==> config.mk <==
export PLATFORM = asap7
export DESIGN_NAME = alu_regfile
export DESIGN_NICKNAME = d
export VERILOG_FILES = /design/src/rtl/alu_regfile.sv
export SDC_FILE = /design/constraint.sdc
export NUM_CORES = 1
export LEC_CHECK = 0
export ABC_AREA = 1
export BUFFER_PORTS_ARGS = -buffer_cell BUFx2_ASAP7_75t_R
export CAP_MARGIN = 0
export CELL_PAD_IN_SITES_DETAIL_PLACEMENT = 1
export CELL_PAD_IN_SITES_GLOBAL_PLACEMENT = 2
export CORE_ASPECT_RATIO = 1.25
export CORE_UTILIZATION = 37
export CORNER = TC
export CTS_CLUSTER_SIZE = 14
export DETAILED_ROUTE_END_ITERATION = 6
export GPL_ROUTABILITY_DRIVEN = 0
export GPL_TIMING_DRIVEN = 1
export PLACE_DENSITY_LB_ADDON = 0.25
export SLEW_MARGIN = 5
export SYNTH_ARGS = -nofsm -noshare
export SYNTH_HDL_FRONTEND = slang
export SYNTH_SLANG_ARGS = --single-unit
==> constraint.sdc <==
# times in ps, capacitances in fF
create_clock -name Clk -period 350 [get_ports Clk]
set_input_delay 35 -clock Clk [delete_from_list [all_inputs] [get_ports Clk]]
set_output_delay 35 -clock Clk [all_outputs]
set_load 3 [all_outputs]
==> src/rtl/alu_regfile.sv <==
// alu_regfile: 4 x 16-bit register file with write-through bypass
// plus a combinational 8-function ALU with signed-overflow flag.
module alu_regfile #(
    parameter int DATA_WIDTH = 16,
    parameter int NUM_REGS   = 4,
    localparam int AW        = $clog2(NUM_REGS)
) (
    input  logic                  Clk,
    input  logic                  Reset_N,
    input  logic                  reg_write,
    input  logic [AW-1:0]         read_addr1,
    input  logic [AW-1:0]         read_addr2,
    input  logic [AW-1:0]         write_addr,
    input  logic [DATA_WIDTH-1:0] write_data,
    output logic [DATA_WIDTH-1:0] read_data1,
    output logic [DATA_WIDTH-1:0] read_data2,
    input  logic [DATA_WIDTH-1:0] alu_a,
    input  logic [DATA_WIDTH-1:0] alu_b,
    input  logic [2:0]            alu_op,
    output logic [DATA_WIDTH-1:0] alu_result,
    output logic                  alu_overflow
);

    typedef enum logic [2:0] {
        OP_ADD = 3'd0,
        OP_SUB = 3'd1,
        OP_AND = 3'd2,
        OP_ORR = 3'd3,
        OP_NOT = 3'd4,
        OP_TCP = 3'd5,
        OP_SHL = 3'd6,
        OP_SHR = 3'd7
    } alu_op_e;

    logic [DATA_WIDTH-1:0] r_regs [NUM_REGS];

    logic                  w_wr_live;
    logic                  w_byp1;
    logic                  w_byp2;
    alu_op_e               w_op;
    logic [DATA_WIDTH-1:0] w_sum;
    logic [DATA_WIDTH-1:0] w_diff;
    logic                  w_sign_a;
    logic                  w_sign_b;

    // A write is only real when not held in reset; this also gates the bypass.
    assign w_wr_live = reg_write & Reset_N;
    assign w_byp1    = w_wr_live & (write_addr == read_addr1);
    assign w_byp2    = w_wr_live & (write_addr == read_addr2);

    // Register file state: synchronous clear has priority over writes.
    always_ff @(posedge Clk) begin
        if (!Reset_N) begin
            for (int i = 0; i < NUM_REGS; i++) begin
                r_regs[i] <= '0;
            end
        end else if (reg_write) begin
            r_regs[write_addr] <= write_data;
        end
    end

    // Read ports with WB->ID write-through bypass.
    always_comb begin
        read_data1 = r_regs[read_addr1];
        read_data2 = r_regs[read_addr2];
        if (w_byp1) begin
            read_data1 = write_data;
        end
        if (w_byp2) begin
            read_data2 = write_data;
        end
    end

    assign w_op     = alu_op_e'(alu_op);
    assign w_sum    = alu_a + alu_b;
    assign w_diff   = alu_a - alu_b;
    assign w_sign_a = alu_a[DATA_WIDTH-1];
    assign w_sign_b = alu_b[DATA_WIDTH-1];

    // ALU function select and signed-overflow detection.
    always_comb begin
        alu_result   = '0;
        alu_overflow = 1'b0;
        unique case (w_op)
            OP_ADD: begin
                alu_result   = w_sum;
                alu_overflow = (w_sign_a == w_sign_b) &&
                               (w_sum[DATA_WIDTH-1] != w_sign_a);
            end
            OP_SUB: begin
                alu_result   = w_diff;
                alu_overflow = (w_sign_a != w_sign_b) &&
                               (w_diff[DATA_WIDTH-1] != w_sign_a);
            end
            OP_AND: alu_result = alu_a & alu_b;
            OP_ORR: alu_result = alu_a | alu_b;
            OP_NOT: alu_result = ~alu_a;
            OP_TCP: alu_result = '0 - alu_a;
            OP_SHL: alu_result = {alu_a[DATA_WIDTH-2:0], 1'b0};
            OP_SHR: alu_result = {w_sign_a, alu_a[DATA_WIDTH-1:1]};
            default: begin
                alu_result   = '0;
                alu_overflow = 1'b0;
            end
        endcase
    end

endmodule

==> metrics.txt, run 1 <==
net switching power=305 uW; Post-Synthesis Cells=1,037; Longest Clk Path Bufs=2; Critical Path Sink Type=primary output; Pwr Total=762 uW; CP Max Fanout=5; first-pass GRT wire length=4780 um; number of flip-flops in the largest register=64; CTS tree=built; DP Area=122 um^2; outcome=finished clean; most used routing layer in global routing=M3; crit share post-route=0.960; total grt overflow=0; Clock Latency Late Sink=63 ps; clock network power share=0.226; row count=71; M2 GRT Util=0.208; Starting Density=0.375; Max Cap Viol=0; WL per Instance=2.42 um; root buffer cell=BUFx4; Fin Hold WS=8.11 ps; Via-to-Cell Ratio=7.22; sequential area share after synthesis=0.169; VDD IR max=1.98 mV; # diodes=0; # DRC=0; LEAKAGE=0.0977 uW; Async SR Flop Fraction=0; Reg power frac=0.306; Final Hold Viols=0; Final Max Tran Viols=0; CP required=315 ps; M4 Use GR=0.0146; crit path kind=in -> out; Period minus WS final=336 ps; fin area=125 um^2; Mean Syn Cell Area=0.107 um^2; input/output buffers=108; Worst setup SP type=input pin; routed vias=9,428; vias in the first global route=8,926; Clock transition at path regs=23 ps; core area=295 um^2; HP Class=in -> reg; clk_skew=0 ps; Initial DRC Count=166; cell-internal power=457 uW; Slew HR=0.595; Sw Share=0.400; Yosys cell types=37; Layout Area Growth over Synthesis=12.8%; Die Ht=21.3 um; Final Util=0.423; synthesized cell area=111 um^2; Die Area=373 um^2; largest net degree at the start of global routing=28; remaining antenna violation count=0; Seq cells post-synth=64; dpl hpwl=2550 um; Tightest Pin Transition=130 ps; f_max=2980 MHz; Fillers=2,115; share of cells above drive strength 1=0.282; Final setup viols=0; All-Layer GR Usage=0.102; clock sinks=64; H-tree Lvls=3; Nets=1,219; Gate power share=0.468; WL final=3160 um; DR pass1 iterations=4; IO Pins=109; chip width=17.5 um; worst path arrival time=301 ps; most used flip-flop cell after synthesis=DFFHQNx1; yosys warns=1; RSZ-0062 raised after global routing=true; GRT M3 Usage=0.243; top flop regs=r_regs (64); post_cts resized=0; syn_nets=1,098; Most flops, register=r_regs; TritonCTS Buffers=9; pwr dens=6100 nW/um^2
-- what timing repair did --
item | CTS | global route
hold buffers | 16 | 0
setup buffers | 0 | 1
endpoints found under the setup margin | 0 | 2
endpoints found under the hold margin | 51 | 0
-- cell usage after synthesis, types with 3 or more instances --
cell	number	area (um^2)
AND2x2	15	1.31
AND3x1	18	1.57
AO21x1	53	4.64
AO22x1	21	2.76
AO32x1	83	9.68
AOI21x1	64	7.46
AOI22x1	10	1.46
BUFx2	45	3.28
BUFx3	9	0.787
BUFx6f	6	0.875
DFFHQNx1	64	18.7
INVx1	164	7.17
INVx2	6	0.350
MAJx2	3	0.394
NAND2x1	175	15.3
NAND2x2	10	1.46
NAND3x1	5	0.802
NOR2x1	86	7.52
NOR2x2	9	1.31
NOR3x1	3	0.481
OA21x2	47	4.80
OA22x2	5	0.729
OAI21x1	63	7.35
OAI22x1	4	0.583
OR3x1	12	1.05
OR4x1	5	0.510
XNOR2x2	9	1.44
XOR2x2	30	4.81
-- cell families (layout without fill, tap and decap cells) --
logic type | count (synthesis) | in the layout | synth area share
XOR/XNOR | 41 | 41 | 0.0597
flip-flops | 64 | 64 | 0.169
buffers and inverters | 233 | 359 | 0.117
AND/OR/NAND/NOR | 343 | 343 | 0.289
AO/OA/AOI/OAI | 352 | 352 | 0.360
adder cells (fa/ha/maj) | 4 | 4 | 0.00540
-- cells in the final DEF, fill, tap and decap left out, types with 45 or more instances in the layout --
cell type  netlist  final
DFFHQNx1        64     64
AO32x1          83     83
BUFx2           45    125
OA21x2          47     47
AOI21x1         64     64
NAND2x1        175    175
OAI21x1         63     63
BUFx3            9     45
NOR2x1          86     86
INVx1          164    162
AO21x1          53     53
-- power groups by stage --
stage | logic (uW) | clock network (uW) | registers (uW)
6_report | 357 | 172 | 233
5_1_grt | 374 | 180 | 233
4_1_cts | 359 | 174 | 233
3_5_place_dp | 355 | 0 | 242
3_3_place_gp | 354 | 0 | 242
2_1_floorplan | 277 | 0 | 241
-- layer usage --
metal,part of all wire,up-vias,wire length [um]
M1,-,3733,-
M2,0.36,5235,1130
M3,0.56,393,1770
M4,0.058,67,183
M5,0.022,0,69
M6,0,0,0
M7,0,-,0
-- area by class of cell --
cell class                      instances  area, um^2  share of cell area
Clock buffer                           13        1.60              0.0129
Clock inverter                          3       0.248             0.00199
Inverter                              170        7.55              0.0605
Multi-Input combinational cell        740        79.0               0.633
Sequential cell                        64        18.7               0.150
Tap cell                              142        4.14              0.0332
Timing Repair Buffer                  173        13.6               0.109
-- path summary, 6_finish.rpt --
kind	startpoint	endpoint	slack, ps	depth (start not counted)
worst min register to register	r_regs[3][1]	r_regs[3][1]	70	2
worst max register to register	r_regs[1][11]	r_regs[1][11]	235	2
worst max-delay path	alu_a[0]	alu_result[8]	14	13
worst min-delay path	write_addr[0]	r_regs[1][5]	8	2
-- critical path, cell delays in order --
cell and delay [ps]:
BUFx2 23, NAND2x1 16, INVx1 15, FAx1 23, INVx1 18, NAND2x1 20, AOI21x1 23, INVx1 21
OAI21x1 18, XOR2x2 37, AOI21x1 11, OAI21x1 10, BUFx2 27
-- metrics by stage --
step | std cells | worst slack, ps | TNS, ps
6_report | 1305 | 14.0 | 0
5_1_grt | 1305 | -3.40 | -6.31
4_1_cts | 1304 | 12.4 | 0
3_5_place_dp | 1272 | 12.5 | 0
3_3_place_gp | 1272 | 14.5 | 0
2_1_floorplan | 1037 | 56.2 | 0
(Power assumes the default switching activity.)
==> run 2: changes to the inputs <==
Settings changed: REMOVE_ABC_BUFFERS set to 1.
==> run 2 against run 1 <==
Die area unchanged. Combinational power about the same. Global-route usage increased by 0.091 points. Critical path depth decreased by 3. Critical endpoint is now alu_result[11]. Largest cell class unchanged.
==> metrics.txt, run 2 (same netlist as run 1, synthesis figures left out) <==
Fin Hold WS=11.7 ps (was 8.11 ps); critical-path cell list=BUFx2 > XOR2x2 > NOR2x2 > AOI21x1 > OAI21x1 > AOI21x1 > XOR2x1 > AOI21x1 > NAND2x2 > BUFx2 (was BUFx2 > NAND2x1 > INVx1 > FAx1 > INVx1 > NAND2x1 > AOI21x1 > INVx1 > OAI21x1 > XOR2x2 > AOI21x1 > OAI21x1 > BUFx2); clk_skew=0 ps (unchanged); Starting Density=0.375 (unchanged); crit path kind=in -> out (unchanged); placed cells=1,267 (was 1,272); Clock transition at path regs=25 ps (was 23 ps); Max Cap Viol=0 (unchanged); # DRC=0 (unchanged); flop2flop setup slack=235 ps (about the same); number of flip-flops in the largest register=64 (unchanged); core area=295 um^2 (unchanged); CP delay by family, top=compound AO/OA/AOI/OAI gates (was buffers and inverters); DR pass1 iterations=4 (unchanged); commonest non-fill, non-tap cell in the layout=NAND2x1 (unchanged); Slew HR=0.589 (was 0.595); Final Max Tran Viols=0 (unchanged); Crit path largest cell delay=56 ps (was 37 ps); pwr dens=6560 nW/um^2 (was 6100 nW/um^2); largest net degree at the start of global routing=49 (was 28); row count=71 (unchanged); TritonCTS Buffers=9 (unchanged); setup tns final=0 ps (unchanged); CP bufs+invs=2 (was 5); Die Ht=21.3 um (unchanged); Clock Latency Late Sink=62 ps (was 63 ps); dpl hpwl=2540 um (was 2550 um); root buffer cell=BUFx4 (unchanged); routed vias=9,436 (was 9,428); input/output buffers=108 (unchanged); Critical Path Sink Type=primary output (unchanged); WL per Instance=2.47 um (was 2.42 um); M4 Use GR=0.0146 (unchanged); Final Hold Viols=0 (unchanged); worst path arrival time=299 ps (was 301 ps); WL final=3200 um (was 3160 um); M2 GRT Util=0.208 (about the same); All-Layer GR Usage=0.103 (was 0.102); share of cells above drive strength 1=0.278 (was 0.282); VDD IR max=2.27 mV (was 1.98 mV); Initial DRC Count=163 (was 166); GRT M3 Usage=0.246 (was 0.243); fin area=125 um^2 (about the same); outcome=finished clean (unchanged); first-pass GRT wire length=4830 um (was 4780 um); CP Max Fanout=7 (was 5); HP Class=in -> reg (unchanged); crit path max-delay cell type=XOR2x2 (unchanged); CP dominant cell by count=AOI21x1 (was INVx1); Longest Clk Path Bufs=2 (unchanged); DP Area=121 um^2 (was 122 um^2); Most flops, register=r_regs (unchanged); Via-to-Cell Ratio=7.26 (was 7.22); Final setup viols=0 (unchanged); Nets=1,213 (was 1,219); clock sinks=64 (unchanged); IO Pins=109 (unchanged); commonest non-fill, non-tap cells in the layout=NAND2x1, INVx1, BUFx2 (unchanged); Tightest Pin Transition=131 ps (was 130 ps); # diodes=0 (unchanged); Layout Area Growth over Synthesis=13.3% (was 12.8%); most used routing layer in global routing=M3 (unchanged); f_max=2990 MHz (was 2980 MHz); Die Area=373 um^2 (unchanged); post-route insts no fill=1,299 (was 1,305); top flop regs=r_regs (64) (unchanged); RSZ-0062 raised after global routing=false (was true); vias in the first global route=9,024 (was 8,926); remaining antenna violation count=0 (unchanged); LEAKAGE=0.0985 uW (was 0.0977 uW); H-tree Lvls=3 (unchanged); crit share post-route=0.955 (was 0.960); total grt overflow=0 (unchanged); chip width=17.5 um (unchanged); Period minus WS final=334 ps (was 336 ps); Worst setup SP type=input pin (unchanged); CTS tree=built (unchanged); post_cts resized=0 (unchanged); CP required=315 ps (about the same)
run 2: cell count changes in the layout (fill, tap and decap cells not counted), sizes merged:
cell / delta
CKINVDC: +1
BUF: -7
run 2: per-layer routing:
metal / share of wire / routed length (um)
M2: 0.36 / 1150
M3: 0.56 / 1790
M4: 0.053 / 171
M5: 0.031 / 98
M6: 0 / 0
M7: 0 / 0
run 2: final timing paths:
| check | startpoint | end | cells after the start |
|---|---|---|---|
| setup / recovery | alu_a[5] | alu_result[11] | 10 |
| hold / removal | write_data[14] | r_regs[3][14] | 3 |
| setup reg to reg | r_regs[0][3] | r_regs[0][3] | 2 |
| hold reg to reg | r_regs[3][1] | r_regs[3][1] | 2 |
run 2: area by class of cell:
| class | instances | area (um^2) |
|---|---|---|
| well taps | 142 | 4.14 |
| clock buffers | 12 | 2.23 |
| clock inverters | 4 | 0.612 |
| inverters | 170 | 7.55 |
| repair buffers | 167 | 13.1 |
| flip-flops and latches | 64 | 18.7 |
| multi-input cells | 740 | 79.0 |
| fillers | 2073 | 170 |
run 2: metrics by stage:
| stage | total power, uW | utilization | setup WS, ps |
|---|---|---|---|
| after CTS | 826 | 0.425 | 13.7 |
| after global placement | 596 | 0.411 | 14.5 |
| after detailed placement | 597 | 0.411 | 14.2 |
| after floorplan | 497 | - | 3.99 |
| after global routing | 848 | 0.425 | 4.20 |
| final | 822 | 0.425 | 15.6 |
run 2: what timing repair did:
action | in CTS | in global routing
hold buffers | 16 | 0
hold endpoints to repair | 51 | 0
setup buffers | 0 | 0
run 2: where the power goes:
group	total [uW]	internal [uW]	switching [uW]
Sequential	233	226	6.97
Clock	232	138	94.3
Combinational	357	141	216
run 2: tightest hold or removal path, cell delays in order:
cell and delay, ps:
BUFx2 15, BUFx2 21, AO32x1 20
==> run 3: changes to the inputs <==
Settings changed: CELL_PAD_IN_SITES_DETAIL_PLACEMENT 1 to 0, CELL_PAD_IN_SITES_GLOBAL_PLACEMENT 2 to 1, CORE_UTILIZATION 37 to 46.
Clock period 350 ps to 330 ps, I/O delays scaled along.
==> run 3 against run 2 <==
Flip-flop and latch count unchanged. Worst setup slack worse by 10 ps. Clock skew unchanged. Total power up 5.9%. Die area down 18%. Critical path type unchanged.
==> metrics.txt, run 3 (same netlist as run 1, synthesis figures left out) <==
outcome=finished clean (unchanged); commonest non-fill, non-tap cells in the layout=NAND2x1, INVx1, BUFx2 (unchanged); R2R cell count=2 (unchanged); CP bufs+invs=4 (was 2); Final setup viols=0 (unchanged); Via-to-Cell Ratio=7.24 (was 7.26); pre-CTS WS=7.20 ps (was 14.2 ps); Hold Path Sink=r_regs[1][2] (was r_regs[3][14]); CTS tree=built (unchanged); LEAKAGE=0.101 uW (was 0.0985 uW); hold_sp=write_addr[0] (was write_data[14]); chip width=15.9 um (was 17.5 um); Die Ht=19.3 um (was 21.3 um); Slew HR=0.609 (was 0.589); Hold Path Depth=2 (was 3); Worst setup SP type=input pin (unchanged); CP delay by family, top=buffers and inverters (was compound AO/OA/AOI/OAI gates); Final Max Tran Viols=0 (unchanged); WL final=2830 um (was 3200 um); dpl hpwl=2210 um (was 2540 um); post-route insts no fill=1,299 (unchanged); setup tns final=0 ps (unchanged); Clock Latency Late Sink=63 ps (was 62 ps); commonest non-fill, non-tap cell in the layout=NAND2x1 (unchanged); Initial DRC Count=208 (was 163); Starting Density=0.471 (was 0.375); # diodes=0 (unchanged); row count=63 (was 71); DP Area=122 um^2 (was 121 um^2); # DRC=0 (unchanged); TritonCTS Buffers=9 (unchanged); vias in the first global route=8,643 (was 9,024); remaining antenna violation count=0 (unchanged); VDD IR max=3.02 mV (was 2.27 mV); Critical Path Sink Type=primary output (unchanged); largest net degree at the start of global routing=40 (was 49); Final Hold Viols=0 (unchanged); number of flip-flops in the largest register=64 (unchanged); share of cells above drive strength 1=0.289 (was 0.278); All-Layer GR Usage=0.113 (was 0.103); Most flops, register=r_regs (unchanged); pwr dens=6890 nW/um^2 (was 6560 nW/um^2); crit path max-delay cell type=XOR2x2 (unchanged); top flop regs=r_regs (64) (unchanged); crit path kind=in -> out (unchanged); RSZ-0062 raised after global routing=true (was false); Longest Clk Path Bufs=2 (unchanged); critical-path cell list=BUFx2 > NAND2x1 > INVx1 > FAx1 > INVx1 > NAND2x1 > AOI21x1 > AOI21x1 > XOR2x2 > NOR2x1 > OR3x1 > BUFx2 (was BUFx2 > XOR2x2 > NOR2x2 > AOI21x1 > OAI21x1 > AOI21x1 > XOR2x1 > AOI21x1 > NAND2x2 > BUFx2); IO Pins=109 (unchanged); CP required=297 ps (was 315 ps); WL per Instance=2.18 um (was 2.47 um); reg2reg end=r_regs[0][8] (was r_regs[0][3]); Max Cap Viol=0 (unchanged); Fillers=1,392 (was 2,073); first-pass GRT wire length=4360 um (was 4830 um); worst setup margin=5.29 ps (was 15.6 ps); crit share post-route=0.984; H-tree Lvls=3 (unchanged); Critical R2R Launch=r_regs[0][8] (was r_regs[0][3]); f_max=3080 MHz; Clock transition at path regs=13 ps (was 25 ps); DR pass1 iterations=4 (unchanged); CP Max Fanout=4 (was 7); total grt overflow=0 (unchanged); Crit path largest cell delay=38 ps (was 56 ps); core area=235 um^2 (was 295 um^2); HP Class=in -> reg (unchanged); worst path arrival time=292 ps (was 299 ps); Layout Area Growth over Synthesis=14.1% (was 13.3%); Die Area=307 um^2 (was 373 um^2); clk_skew=0 ps (unchanged); Nets=1,229 (was 1,213); placed cells=1,263 (was 1,267); Tightest Pin Transition=125 ps (was 131 ps); flop2flop setup slack=217 ps (was 235 ps); clock sinks=64 (unchanged); Period minus WS final=325 ps; fin area=126 um^2 (was 125 um^2); input/output buffers=108 (unchanged); root buffer cell=BUFx4 (unchanged); routed vias=9,410 (was 9,436)
[run 3: per-stage QoR]
stage          hold WS [ps]   util  power (uW)
3_5_place_dp           63.2  0.519         631
2_1_floorplan          39.6      -         527
5_1_grt                8.15  0.537         896
6_report               9.74  0.537         870
4_1_cts                8.45  0.535         870
3_3_place_gp           63.1  0.519         630
[run 3: timing repair]
| item | in CTS | in global routing |
|---|---|---|
| hold buffers | 16 | 0 |
| setup endpoints to repair | 0 | 4 |
| endpoints found under the hold margin | 50 | 0 |
| resized for setup | 0 | 1 |
| setup buffers | 0 | 4 |
[run 3: how the worst max path moves through the flow]
stage,endpoint,slack (ps),cells after the start,from
2_1_floorplan,read_data1[0],-12,4,read_addr1[0]
3_3_place_gp,alu_result[12],8,14,alu_a[0]
3_5_place_dp,alu_result[12],7,14,alu_b[0]
4_1_cts,alu_result[12],6,14,alu_a[0]
5_1_grt,alu_result[6],-3,12,alu_b[0]
6_report,alu_result[6],5,12,alu_a[0]
[run 3: cell type report]
class	instances	area (um^2)	area share
multi-input combinational	740	79.0	0.626
sequential	64	18.7	0.148
timing repair buffer	183	14.7	0.117
inverter	170	7.57	0.0599
tap	126	3.67	0.0291
clock buffer	15	2.52	0.0200
clock inverter	1	0.0729	0.000577
[run 3: per-layer routing]
metal | GRT usage | vias to the layer above | wire length [um]
M2 | 0.238 | 5121 | 974
M1 | - | 3753 | -
M6 | 0 | 0 | 0
M7 | 0 | - | 0
M4 | 0.0134 | 74 | 212
M3 | 0.264 | 462 | 1580
M5 | 0.0213 | 0 | 69
[run 3: where the power goes]
part	leakage (uW)	internal [uW]	switching [uW]
clock	0.00367	151	88.5
combinational	0.0830	155	225
sequential	0.0142	243	7.28
total	0.101	549	321
[run 3: worst reg2reg max path: cells and delay by family (launching register included)]
kind	cells	stage delay [ps]
flops	1	61
compound gates	1	26
buf+inv	1	15
